**src/rtl/seg_disp_arbiter.sv**
```systemverilog
// rtl/seg_disp_arbiter.sv - fixed-priority owner arbitration and 8-slot scan of one shared 7-segment display
module seg_disp_arbiter #(
  parameter int SCAN_DIV   = 1,
  parameter int HOLD       = 1000,
  parameter int BLINK_HALF = 500
) (
  input  logic        clk,
  input  logic        rst,
  input  logic [2:0]  req,
  input  logic [23:0] digits0,
  input  logic [23:0] digits1,
  input  logic [23:0] digits2,
  input  logic [2:0]  blink,
  output logic [2:0]  grant,
  output logic [7:0]  seg_com,
  output logic [7:0]  seg_data
);

  typedef enum logic {IDLE, OWN} state_t;

  state_t      state, state_nxt;
  logic [31:0] div, hold, bcnt;
  logic [2:0]  slot, grant_nxt, top_req;
  logic        bph, tick, frame_end;
  logic [23:0] own_digits;
  logic [3:0]  nib;
  logic [7:0]  seg_dec, com_nxt, data_nxt;

  assign tick      = (div == 32'(SCAN_DIV - 1));
  assign frame_end = tick && (slot == 3'd7);
  assign top_req   = req[2] ? 3'b100 : req[1] ? 3'b010 : req[0] ? 3'b001 : 3'b000;

  always_ff @(posedge clk) begin
    if (rst) begin
      div  <= '0;
      slot <= '0;
      bcnt <= '0;
      bph  <= 1'b1;
    end else begin
      div <= tick ? '0 : div + 32'd1;
      if (tick) slot <= slot + 3'd1;
      if (bcnt == 32'(BLINK_HALF - 1)) begin
        bcnt <= '0;
        bph  <= ~bph;
      end else begin
        bcnt <= bcnt + 32'd1;
      end
    end
  end

  // Owner changes only at frame boundaries so a frame never mixes two sources.
  always_ff @(posedge clk) begin
    if (rst) begin
      state <= IDLE;
      grant <= '0;
      hold  <= '0;
    end else begin
      if (frame_end) begin
        state <= state_nxt;
        grant <= grant_nxt;
      end
      if (frame_end && grant_nxt != grant && grant_nxt != 3'b000)
        hold <= 32'(HOLD - 1);
      else if (frame_end && state_nxt == IDLE)
        hold <= '0;
      else if (hold != 32'd0)
        hold <= hold - 32'd1;
    end
  end

  always_comb begin
    grant_nxt = grant;
    case (state)
      IDLE: grant_nxt = top_req;
      OWN: begin
        if ((req & grant) == 3'b000)
          grant_nxt = top_req;
        else if (top_req != grant && hold == 32'd0)
          grant_nxt = top_req;
      end
    endcase
    state_nxt = (grant_nxt == 3'b000) ? IDLE : OWN;
  end

  always_comb begin
    own_digits = 24'h0;
    if (grant[2])      own_digits = digits2;
    else if (grant[1]) own_digits = digits1;
    else if (grant[0]) own_digits = digits0;

    com_nxt = 8'hFF;
    nib     = 4'hF;
    case (slot)
      3'd0: begin com_nxt = 8'h7F; nib = own_digits[23:20]; end
      3'd1: begin com_nxt = 8'hBF; nib = own_digits[19:16]; end
      3'd2: begin com_nxt = 8'hDF; nib = own_digits[15:12]; end
      3'd3: begin com_nxt = 8'hEF; nib = own_digits[11:8];  end
      3'd4: begin com_nxt = 8'hF7; nib = own_digits[7:4];   end
      3'd5: begin com_nxt = 8'hFB; nib = own_digits[3:0];   end
      default: ;
    endcase

    case (nib)
      4'd0: seg_dec = 8'hFC;
      4'd1: seg_dec = 8'h60;
      4'd2: seg_dec = 8'hDA;
      4'd3: seg_dec = 8'hF2;
      4'd4: seg_dec = 8'h66;
      4'd5: seg_dec = 8'hB6;
      4'd6: seg_dec = 8'hBE;
      4'd7: seg_dec = 8'hE0;
      4'd8: seg_dec = 8'hFE;
      4'd9: seg_dec = 8'hF6;
      default: seg_dec = 8'h00;
    endcase

    data_nxt = seg_dec;
    // Separator dots after hours and minutes, only on a real digit.
    if ((slot == 3'd1 || slot == 3'd3) && nib <= 4'd9) data_nxt[0] = 1'b1;
    if (state == IDLE || ((blink & grant) != 3'b000 && !bph)) data_nxt = 8'h00;
  end

  always_ff @(posedge clk) begin
    if (rst) begin
      seg_com  <= 8'hFF;
      seg_data <= 8'h00;
    end else begin
      seg_com  <= com_nxt;
      seg_data <= data_nxt;
    end
  end

endmodule

```
**config.mk**
```make
export PLATFORM = asap7
export DESIGN_NAME = seg_disp_arbiter
export DESIGN_NICKNAME = d
export VERILOG_FILES = /design/src/rtl/seg_disp_arbiter.sv
export SDC_FILE = /design/constraint.sdc
export NUM_CORES = 1
export LEC_CHECK = 0
export BUFFER_PORTS_ARGS = -buffer_cell BUFx2_ASAP7_75t_R
export CORE_UTILIZATION = 35
export CORNER = TC
export CTS_CLUSTER_SIZE = 12
export DETAILED_ROUTE_END_ITERATION = 10
export SYNTH_ARGS = -nofsm -noshare
export SYNTH_HDL_FRONTEND = slang
export SYNTH_SLANG_ARGS = --single-unit
```
**constraint.sdc**
```tcl
# times in ps, capacitances in fF
create_clock -name clk -period 890 [get_ports clk]
set_input_delay 89 -clock clk [delete_from_list [all_inputs] [get_ports clk]]
set_output_delay 89 -clock clk [all_outputs]
set_load 1 [all_outputs]
```
## Word-level counts from Yosys, hierarchy flattened

Memory sizes are Yosys's and may differ from the RTL's. A register that Yosys moved wholly into a read port is not among the register bits.
Cells that the tools add are included.

- Mux-type cells: 16
- $lt $le $gt $ge: 1
- Add/subtract/negate cells: 4
- Bitwise operators: 4
- Reduce and logical (&&, ||, !) cells: 23
- Equal/unequal tests: 9

Operator list:

| kind | count |
|---|---|
| 24-bit two-way mux | 3 |
| 32-bit by 1-bit adder with 32-bit output (second input constant) | 2 |
| 32-bit zero test | 2 |
| 8-bit one-hot mux with 6 select lines | 1 |
| 32-bit by 9-bit equality test with 1-bit output (second input constant) | 1 |
| 32-bit nonzero test | 1 |
| 32-bit by 1-bit subtractor with 32-bit output (second input constant) | 1 |
| 10-bit two-way mux | 3 |
| 4-bit one-hot mux with 6 select lines | 1 |
| 3-bit equality test (second input constant) | 3 |
| 3-bit zero test | 3 |
| 3-bit two-way mux | 3 |
| 3-bit nonzero test | 3 |
| 1-bit logical AND | 7 |
| 3-bit bitwise AND | 2 |
| 3-bit by 2-bit equality test with 1-bit output (second input constant) | 2 |
| 3-bit != test | 2 |
| 3-bit one-hot mux with 2 select lines | 1 |
| 2-bit OR reduction | 3 |
| 4-bit <= comparator (second input constant) | 1 |
| 3-bit by 1-bit adder with 3-bit output (second input constant) | 1 |
| 3-bit by 1-bit equality test with 1-bit output (second input constant) | 1 |
| 1-bit two-way mux | 3 |
| 3-bit OR reduction | 1 |
| 4 further kinds | 6 |

- Bits in read-only memories: 112
- Logic and storage cells: 68
- Output and inout port bits: 19
- Bits in registers: 120
- Memories kept: 1
- Input port bits: 80

Memory list:

| memory | depth | width | read ports | clocked after Yosys merged registers in | wr ports | line | RTL |
|---|---|---|---|---|---|---|---|
| (no name shown) | 16 | 7 | 1 | 1 | 0 | 103 | `case (nib)` |

## Longest topological paths before layout

Gate-level depths: netlist (run 1).

- Word-level depth: 12
- Gate-level depth with buffers: 10
- Mapped depth without buffers: 8

## Worst setup path before layout (run 1)

No wires, ideal clock.

- Kind: flip-flop to flip-flop
- From: register bcnt[0]
- To: register bcnt[31]
- Slack: 408.3 ps
- Buffers on the path: 1
- Data required time: 872.8 ps
- Setup time: 17.2 ps
- Data arrival time: 464.4 ps
- Cell stages (with the launch flop): 10
- Period minus slack after synthesis: 481.7 ps
- Cell sequence: DFFHQNx1 OR4x1 BUFx3 OR5x1 OR5x1 OR5x1 OR4x1 OR3x1 XOR2x2 AND2x2

- Longest elaborated chain between the ends: 2
- Elaborated cells between the ends (all ways): 3
- Those cells by class: add/sub: 1; eq/ne: 1; reduce/logical: 1

RTL lines:

| what | line | RTL |
|---|---|---|
| start: declaration | 22 | `logic [31:0] div, hold, bcnt;` |
| start signal: assignment | 46 | `bcnt <= bcnt + 32'd1;` |
| branches (longest 2 deep; another with 32-bit by 1-bit adder with 32-bit output) | -- |  |

Several ways; the timed one is not identified.
A chain may end at the register's enable or synchronous reset.

## Worst setup path in the final report (run 1)

Ends and elaborated chain as after synthesis.

==> impl_metrics.toml, run 1 <==
[worst_setup_path]
cpMostUsedCell = "OR5x1"
slowest_delay_ps = 70
critPathTopFamily = "simple AND/OR/NAND/NOR gates"
crit_path_top_delay_cell = "OR5x1"
crit_required_ps = 958
worst-endpoint-arrival_ps = 574
crit_path_end_kind = "flip-flop"
worstPathMaxFanout = 8
cp-start-kind = "flip-flop"
path_cells = "OR4x1, OR5x1, OR5x1, OR5x1, OR4x1, OR3x1, XOR2x2, AND2x2"
path_buf_inv = 0
path_class = "reg2reg"

[synthesis]
ys_seq_area_frac = 0.391
syn-instance-count = 670
yosysWarningCount = 2
synth_cell_type_count = 33
netlist_area_um2 = 88.1
avgSynthCellArea_um2 = 0.131
synth-seq-cells = 118

[finish]
final_util = 0.413
nFillCells = 1212
num_antenna_cells = 0
nets = 839
drive_above_1_share = 0.365
area_delta_synth_final_pct = 16.1
regArea_um2 = 34.4
multiInputGateArea_um2 = 50.3

[routing]
drc = 0
wire_per_inst_um = 1.88
drt_iter0_markers = 123
ant_nets = 0
routed_via_density = 6.97
routed_wl_um = 1670
firstDrtPassIters = 4
num_vias = 6187

[floorplanning]
core_um2 = 248
die_h_um = 17.9
placementRows = 58
dieArea_um2 = 319
io_pins = 99
die_width_um = 17.9
start_util = 0.355

[run]
cap_violations = 0

[clock_tree]
h-tree-depth = 4
clock-root-buffer = "BUFx4"
cts.clk_slew.worst_paths_ps = 14
cts_tree = "done"
ctsLongestPathBuffers = 2
ctsResizeCount = 0
cts_buffers = 17
clock-sinks = 118
clock_latency_ps = 83
postCtsSetupRepairBufs = 0
hold_buffers = 0

[power_and_ir_drop]
power_mw = 0.437
leakage_nw = 100
peakVddDrop_v = 0.00166
p_per_area_nw_per_um2 = 4280

[placement]
detailed_place_hpwl_um = 1240
gp_congestion = 0.550
io_buffer_count = 96

[global_route]
grt_pass1_vias = 5864
grt_max_degree = 31
grt_pass1_wl_um = 2680
grt_overflow_total = 0
track_usage = 0.0631

[min_path]
worstHoldPathType = "in2reg"

[timing]
fin_crit_sh = 0.569
finalHoldViolations = 0
clock_skew_ps = 6.04
drv_slew = 0
fmax_mhz = 1980
worst_slew_pin_slew_ps = 211
setup_violations = 0
rsz0062_at_grt = "no"
tns_ps = 0
slew_headroom = 0.342
period_minus_slack_ps = 506

[outcome]
outcome = "finished clean"
## sequential cells by signal, summed over array words and instances (netlist names)
signal    flops
hold         32
bcnt         32
seg_data      8
grant         3
seg_com       6
div          32
state         1
slot          3
bph           1
## tightest hold or removal path: stages
cell and delay, ps:
BUFx2 19, AO21x1 21, AND2x2 18
## path summary, 6_finish.rpt
path,end,from,cells after the start,slack (ps)
worst min register to register,state$_SDFFE_PP0P_,state$_SDFFE_PP0P_,1,56
worst max-delay path,bcnt[31]$_SDFF_PP0_,bcnt[0]$_SDFF_PP0_,8,384
worst max register to register,bcnt[31]$_SDFF_PP0_,bcnt[0]$_SDFF_PP0_,8,384
worst min-delay path,grant[2]$_SDFFE_PP0P_,req[2],3,51
## kinds of logic after synthesis
family / share of synthesized area
simple gates: 0.349
compound gates: 0.169
flops: 0.391
buf+inv: 0.0379
xor+xnor: 0.0528
other cells: 0.000497
## synthesized netlist by cell type (all sizes together)
master  instances  area, um^2
AO211           1       0.233
AND5            8       0.933
XNOR2          16        2.57
OAI22           1       0.146
NAND3           3       0.481
OR2            27        2.36
OAI21          12        1.40
NAND2          53        4.64
XOR2           13        2.08
OA31            2       0.437
AOI21          12        1.40
OA211           5       0.583
AO22           19        2.49
OA22            1       0.146
OA21           34        3.47
AND4           21        2.14
DFFHQN        118        34.4
INV            31        1.36
AO32            3       0.350
BUF            27        1.98
AND2           50        4.37
AO222           4       0.700
OR4            17        1.74
AND3           97        8.49
TIEHI           1      0.0437
OA222           1       0.175
NOR3            1       0.160
AO221           9        1.31
OR5             7       0.816
NOR2           22        1.92
OR3            31        2.71
AO21           23        2.01
## per-layer routing
metal | wire (um) | part of all wire | global-route usage
M2 | 702 | 0.42 | 0.145
M3 | 755 | 0.45 | 0.115
M4 | 94 | 0.056 | 0.0184
M5 | 118 | 0.071 | 0.0341
M6 | 0 | 0 | 0
M7 | 0 | 0 | 0
## where the power goes
part           switching [mW]  internal [mW]
clock network          0.0643          0.126
logic                  0.0278         0.0405
registers             0.00793          0.171
## cells in the final DEF (no fill, tap or decap), drive strengths merged, types with 8 or more instances in the layout
master	Yosys	routed
NAND2	53	53
OR2	27	27
AO22	19	19
AND2	50	50
AND4	21	21
OA21	34	34
INV	31	33
XOR2	13	13
AO221	9	9
AOI21	12	12
AO21	23	23
XNOR2	16	16
BUF	27	126
OR3	31	31
OAI21	12	12
NOR2	22	22
OR4	17	17
AND5	8	8
AND3	97	97
DFFHQN	118	118
## metrics by stage
| step | instance area [um^2] | worst slack [ps] | cells | hold WS [ps] |
|---|---|---|---|---|
| finish | 102 | 384 | 888 | 51.3 |
| global route | 102 | 370 | 888 | 46.5 |
| CTS | 102 | 385 | 888 | 48.4 |
| detailed placement | 96.5 | 383 | 856 | 56.6 |
| global placement | 96.5 | 387 | 856 | 56.0 |
| floorplan | 88.1 | 408 | 671 | 54.3 |
## final cells by class
class	count	area share
Tap cell	116	0.0331
Clock buffer	30	0.0543
Multi-Input combinational cell	493	0.492
Timing Repair Buffer	96	0.0685
Inverter	31	0.0133
Tie cell	2	0.000856
Sequential cell	118	0.337
Clock inverter	2	0.00171
Note: power is estimated with default switching activity, not from simulation.
==> run 2, diff against run 1 <==
--- a/config.mk
+++ b/config.mk
@@ -5,6 +5,7 @@
 export SDC_FILE = /design/constraint.sdc
 export NUM_CORES = 1
 export LEC_CHECK = 0
+export ABC_AREA = 1
 export BUFFER_PORTS_ARGS = -buffer_cell BUFx2_ASAP7_75t_R
 export CORE_UTILIZATION = 35
 export CORNER = TC
==> constraint.sdc (replaced) <==
# times in ps, capacitances in fF
create_clock -name clk -period 470 [get_ports clk]
set_input_delay 47 -clock clk [delete_from_list [all_inputs] [get_ports clk]]
set_output_delay 47 -clock clk [all_outputs]
set_load 1 [all_outputs]
==> run 2 against run 1 <==
  * First-iteration DRC count increased by 6.5%
  * Clock skew decreased by 0.41 ps
  * Register-to-register slack got worse by 330 ps
  * Worst setup slack got worse by 330 ps
  * Sequential share of layout area decreased by 5.3 points
  * Final area increased by 19%
  * Total power increased to 2.9 times the previous value
  * Final cell count increased by 26%
  * Core utilization decreased by 0.71 points
  * Sequential power increased by 130%
  * Via count increased by 21%
  * Die area increased by 18%
==> impl_metrics.toml, run 2 <==
[routing]
routed-wl-m4_um = 133
firstDrtPassIters = 3
routed-wl-m3_um = 953
drt_iter0_markers = 131
num_vias = 7498
routed_via_density = 6.70
routed_wl_um = 2070
drc = 0
ant_nets = 0
wirelength_m2_um = 935
wire_per_inst_um = 1.85

[global_route]
grt_max_degree = 37
grt_overflow_total = 0
grt_pass1_wl_um = 3370
grt_pass1_vias = 7010
track_usage = 0.0674

[clock_tree]
cts_tree = "done"
h-tree-depth = 4
cts_buffers = 17
cts.clk_slew.worst_paths_ps = 15
ctsLongestPathBuffers = 2
clock-root-buffer = "BUFx4"
clock_latency_ps = 84
postCtsSetupRepairBufs = 0
hold_buffers = 1
clock-sinks = 118
ctsResizeCount = 0

[floorplanning]
die_h_um = 19.4
placementRows = 64
dieArea_um2 = 377
core_um2 = 300
io_pins = 99
start_util = 0.354
die_width_um = 19.4

[synthesis]
synth_top_area_share = 0.324
synth_cell_type_count = 36
yosysTopAreaCell = "DFFHQNx1"
yosys-top-cells-area = "DFFHQNx1, NAND2x1, NOR2x1"
ys_seq_area_frac = 0.324
avgSynthCellArea_um2 = 0.120
syn-instance-count = 882
synthTopCellsByCount = "INVx1, DFFHQNx1, NAND2x1"
netlist_area_um2 = 106
yosysWarningCount = 2
ys.flop_type = "DFFHQNx1"
synth-seq-cells = 118
async_flop_share = 0
yosysMostFrequentCell = "INVx1"

[finish]
reg_top3 = "bcnt (32), div (32), hold (32)"
nFillCells = 1519
area_delta_synth_final_pct = 14.5
num_antenna_cells = 0
final_cell_mix = "INVx1, DFFHQNx1, BUFx2"
drive_above_1_share = 0.249
nets = 1058
layout_commonest_cell = "INVx1"

[timing]
tns_ps = 0
setup_violations = 0
period_minus_slack_ps = 412
slew_headroom = 0.444
fmax_mhz = 2420
fin_crit_sh = 0.878
worst_slew_pin_slew_ps = 178
rsz0062_at_grt = "no"
drv_slew = 0
finalHoldViolations = 0
clock_skew_ps = 5.63

[worst_setup_path]
r2r-start = "hold[0]$_SDFFE_PP0P_"
crit_path_end_kind = "flip-flop"
cp-start-kind = "flip-flop"
path_class = "reg2reg"
worstPathMaxFanout = 11
crit_path_start = "hold[0]$_SDFFE_PP0P_"
worst-endpoint-arrival_ps = 479
crit_required_ps = 537

[min_path]
worstHoldPathType = "in2reg"
hp-start = "rst"

[placement]
gp_congestion = 0.566
io_buffer_count = 96
detailed_place_hpwl_um = 1570

[power_and_ir_drop]
p_per_area_nw_per_um2 = 10300
power_mw = 1.25
leakage_nw = 113
peakVddDrop_v = 0.00355

[run]
cap_violations = 0

[outcome]
outcome = "finished clean"
## run 2: changes by cell type in the layout (fill, tap and decap cells not counted), moves of 30 or more
cell	previous run	this run
NOR2x1	22	84
OAI21x1	12	48
NAND2x1	53	93
AO21x1	23	54
AOI21x1	12	42
INVx1	31	122
## run 2: per-stage QoR
stage	std cells	setup slack (ps)	hold slack [ps]	utilization	instance area (um^2)
floorplan	883	81.1	54.4	-	106
global placement	1086	60.9	56.2	0.385	115
detailed placement	1086	60.6	57.1	0.385	115
CTS	1119	56.0	12.3	0.406	121
global route	1119	36.8	11.5	0.406	121
finish	1119	57.5	14.4	0.406	121
## run 2: cells by family (layout without fill, tap and decap cells)
group / Yosys count / in the layout / synth area share
other: 1 / 2 / 0.000412
and+or+nand+nor: 367 / 367 / 0.340
buffers and inverters: 160 / 268 / 0.0807
AOI/OAI and AO/OA: 223 / 223 / 0.235
DFF: 118 / 118 / 0.324
xor gates and xnor gates: 13 / 13 / 0.0197
## run 2: metal layers
metal | track usage | vias up | part of all wire
M7 | 0 | - | 0
M6 | 0 | 0 | 0
M5 | 0.0150 | 2 | 0.022
M4 | 0.0218 | 46 | 0.064
M3 | 0.128 | 282 | 0.46
M2 | 0.164 | 4022 | 0.45
M1 | - | 3146 | -
## run 2: final cells by class
cell class | instances | area [um^2] | share of cell area
Timing Repair Buffer | 114 | 8.68 | 0.0714
Tie cell | 2 | 0.0875 | 0.000720
Clock buffer | 23 | 5.29 | 0.0436
Clock inverter | 9 | 0.860 | 0.00708
Sequential cell | 118 | 34.4 | 0.283
Inverter | 122 | 5.34 | 0.0439
Multi-Input combinational cell | 603 | 63.1 | 0.519
Tap cell | 128 | 3.73 | 0.0307
## run 2: path summary, 6_finish.rpt
check	end	slack, ps	cells after the start
max	hold[12]$_SDFFE_PP0P_	58	12
max reg2reg	hold[12]$_SDFFE_PP0P_	58	12
min reg2reg	div[8]$_SDFF_PP0_	57	1
min	hold[5]$_SDFFE_PP0P_	14	3
## run 2: critical path: stages (launching register included)
cell and delay, ps:
DFFHQNx1 64, NAND2x2 28, NOR2x2 23, NAND2x2 25, NOR2x2 30, NAND2x2 23, OAI21x1 23, NOR2x1 18
NOR2x1 24, NAND3x2 25, OAI21x1 42, BUFx6f 44, NOR3x1 15
## run 2: report_power, final
part | switching [mW] | internal (mW) | total, mW
Clock | 0.140 | 0.249 | 0.389
Combinational | 0.254 | 0.203 | 0.458
Sequential | 0.0371 | 0.369 | 0.406
==> run 3, diff against run 2 <==
--- a/config.mk
+++ b/config.mk
@@ -11,6 +11,7 @@
 export CORNER = TC
 export CTS_CLUSTER_SIZE = 12
 export DETAILED_ROUTE_END_ITERATION = 10
+export PLACE_DENSITY_LB_ADDON = 0.25
 export SYNTH_ARGS = -nofsm -noshare
 export SYNTH_HDL_FRONTEND = slang
 export SYNTH_SLANG_ARGS = --single-unit
==> run 3 against run 2 <==
  * Global-route usage about the same
  * Die area unchanged
  * Maximum frequency down 1.9%
  * Wire length about the same
  * Non-clock buffer count down 1
==> impl_metrics.toml, run 3 (synthesized netlist as in run 2, its figures left out) <==
[worst_setup_path]
rrSetupSlack_ps = 49
worstReg2RegEnd = "hold[27]$_SDFFE_PP0P_"
crit_path_end_kind = "flip-flop"
r2r-start = "grant[0]$_SDFFE_PP0P_"
path_class = "reg2reg"
crit_required_ps = 545
path_buf_inv = 3
critPathTopFamily = "simple AND/OR/NAND/NOR gates"
worst-endpoint-arrival_ps = 496
cp-start-kind = "flip-flop"
path_cells = "INVx1, NAND3x1, NAND2x1, NAND2x1, INVx1, OAI21x1, NOR2x1, NOR2x1, NAND3x2, OAI21x1, BUFx6f, NOR3x1"
worstPathMaxFanout = 12
slowest_delay_ps = 69
crit_path_top_delay_cell = "DFFHQNx1"
ff2ff_path_depth = 12

[global_route]
m4_usage = 0.0194
grt_overflow_total = 0
grt_max_degree = 29
groute.layer.m3.usage = 0.125
track_usage = 0.0676
grtUsagem2 = 0.163
grt_pass1_wl_um = 3380
top_usage_layer = "M2"
grt_pass1_vias = 7083

[finish]
area_delta_synth_final_pct = 15.0
reg_top3 = "bcnt (32), div (32), hold (32)"
instances_no_fill = 1118
final_area_um2 = 122
drive_above_1_share = 0.248
final_util = 0.407
layout_commonest_cell = "INVx1"
num_antenna_cells = 0
final_cell_mix = "INVx1, DFFHQNx1, BUFx2"
nets = 1057

[placement]
detailed_place_hpwl_um = 1580
io_buffer_count = 96
dpl-instance-area_um2 = 115
gp_congestion = 0.557
place_inst = 1085

[routing]
routed-wl-m3_um = 939
drc = 0
ant_nets = 0
routed_via_density = 6.69
num_vias = 7481
drt_iter0_markers = 138
firstDrtPassIters = 4
routed_wl_um = 2070
wirelength_m2_um = 937
routed-wl-m4_um = 116
wire_per_inst_um = 1.85

[clock_tree]
cts_buffers = 17
h-tree-depth = 4
postCtsSetupRepairBufs = 0
ctsResizeCount = 0
clock-sinks = 118
cts.clk_slew.worst_paths_ps = 15
cts_tree = "done"
hold_buffers = 1
ctsLongestPathBuffers = 2
clock-root-buffer = "BUFx4"
clock_latency_ps = 87

[timing]
period_minus_slack_ps = 421
fin_crit_sh = 0.895
worst_slew_pin_slew_ps = 171
slew_headroom = 0.465
finalHoldViolations = 0
setup_violations = 0
clock_skew_ps = 8.28
rsz0062_at_grt = "no"
drv_slew = 0
tns_ps = 0
fmax_mhz = 2380

[power_and_ir_drop]
peakVddDrop_v = 0.00402
leakage_nw = 114
p_per_area_nw_per_um2 = 10500

[min_path]
worstHoldPathType = "in2reg"
worst_hold_path.endpoint = "hold[6]$_SDFFE_PP0P_"
hp-start = "rst"
hold_depth = 3

[floorplanning]
core_um2 = 300
die_h_um = 19.4
start_util = 0.354
placementRows = 64
io_pins = 99
dieArea_um2 = 377
die_width_um = 19.4

[run]
cap_violations = 0

[outcome]
outcome = "finished clean"
==> run 3: cell types whose count changed in the layout (fill, tap and decap cells not counted), sizes merged <==
| cell | previous run | this run |
|---|---|---|
| INV | 131 | 130 |
==> run 3: layout make-up <==
| class | count | area [um^2] |
|---|---|---|
| Tap cell | 128 | 3.73 |
| Timing Repair Buffer | 113 | 8.65 |
| Clock inverter | 8 | 0.744 |
| Sequential cell | 118 | 34.4 |
| Fill cell | 1489 | 178 |
| Multi-Input combinational cell | 603 | 63.1 |
| Inverter | 122 | 5.34 |
| Clock buffer | 24 | 5.96 |
| Tie cell | 2 | 0.0875 |
==> run 3: tightest hold or removal path, stage by stage <==
cell and delay [ps]:
BUFx2 14, BUFx2 33, AOI21x1 13
==> run 3: metal layers <==
metal,vias up,part of all wire
M3,290,0.45
M1,3144,-
M7,-,0
M5,0,0.036
M6,0,0
M4,66,0.056
M2,3981,0.45
==> run 3: where the power goes <==
group	switching, mW	internal [mW]	total [mW]
combinational	0.255	0.204	0.458
sequential	0.0371	0.369	0.406
clock	0.141	0.281	0.422
==> run 3: metrics by stage <==
step	setup WS, ps	power, mW	hold WS (ps)
final	49.4	1.29	11.5
after global routing	27.7	1.33	9.56
after CTS	51.7	1.30	12.0
after detailed placement	57.3	0.877	57.2
after global placement	64.4	0.875	57.2
after floorplan	81.1	0.829	54.4
==> run 3: worst max-delay path by stage <==
| stage | from | end | slack, ps | depth (start not counted) |
|---|---|---|---|---|
| 3_5_place_dp | grant[0]$_SDFFE_PP0P_ | hold[27]$_SDFFE_PP0P_ | 57 | 12 |
| 3_3_place_gp | grant[0]$_SDFFE_PP0P_ | hold[31]$_SDFFE_PP0P_ | 64 | 12 |
| 6_report | grant[0]$_SDFFE_PP0P_ | hold[27]$_SDFFE_PP0P_ | 49 | 12 |
| 4_1_cts | grant[0]$_SDFFE_PP0P_ | hold[27]$_SDFFE_PP0P_ | 52 | 12 |
| 5_1_grt | grant[0]$_SDFFE_PP0P_ | hold[31]$_SDFFE_PP0P_ | 28 | 12 |
| 2_1_floorplan | hold[0]$_SDFFE_PP0P_ | hold[14]$_SDFFE_PP0P_ | 81 | 13 |
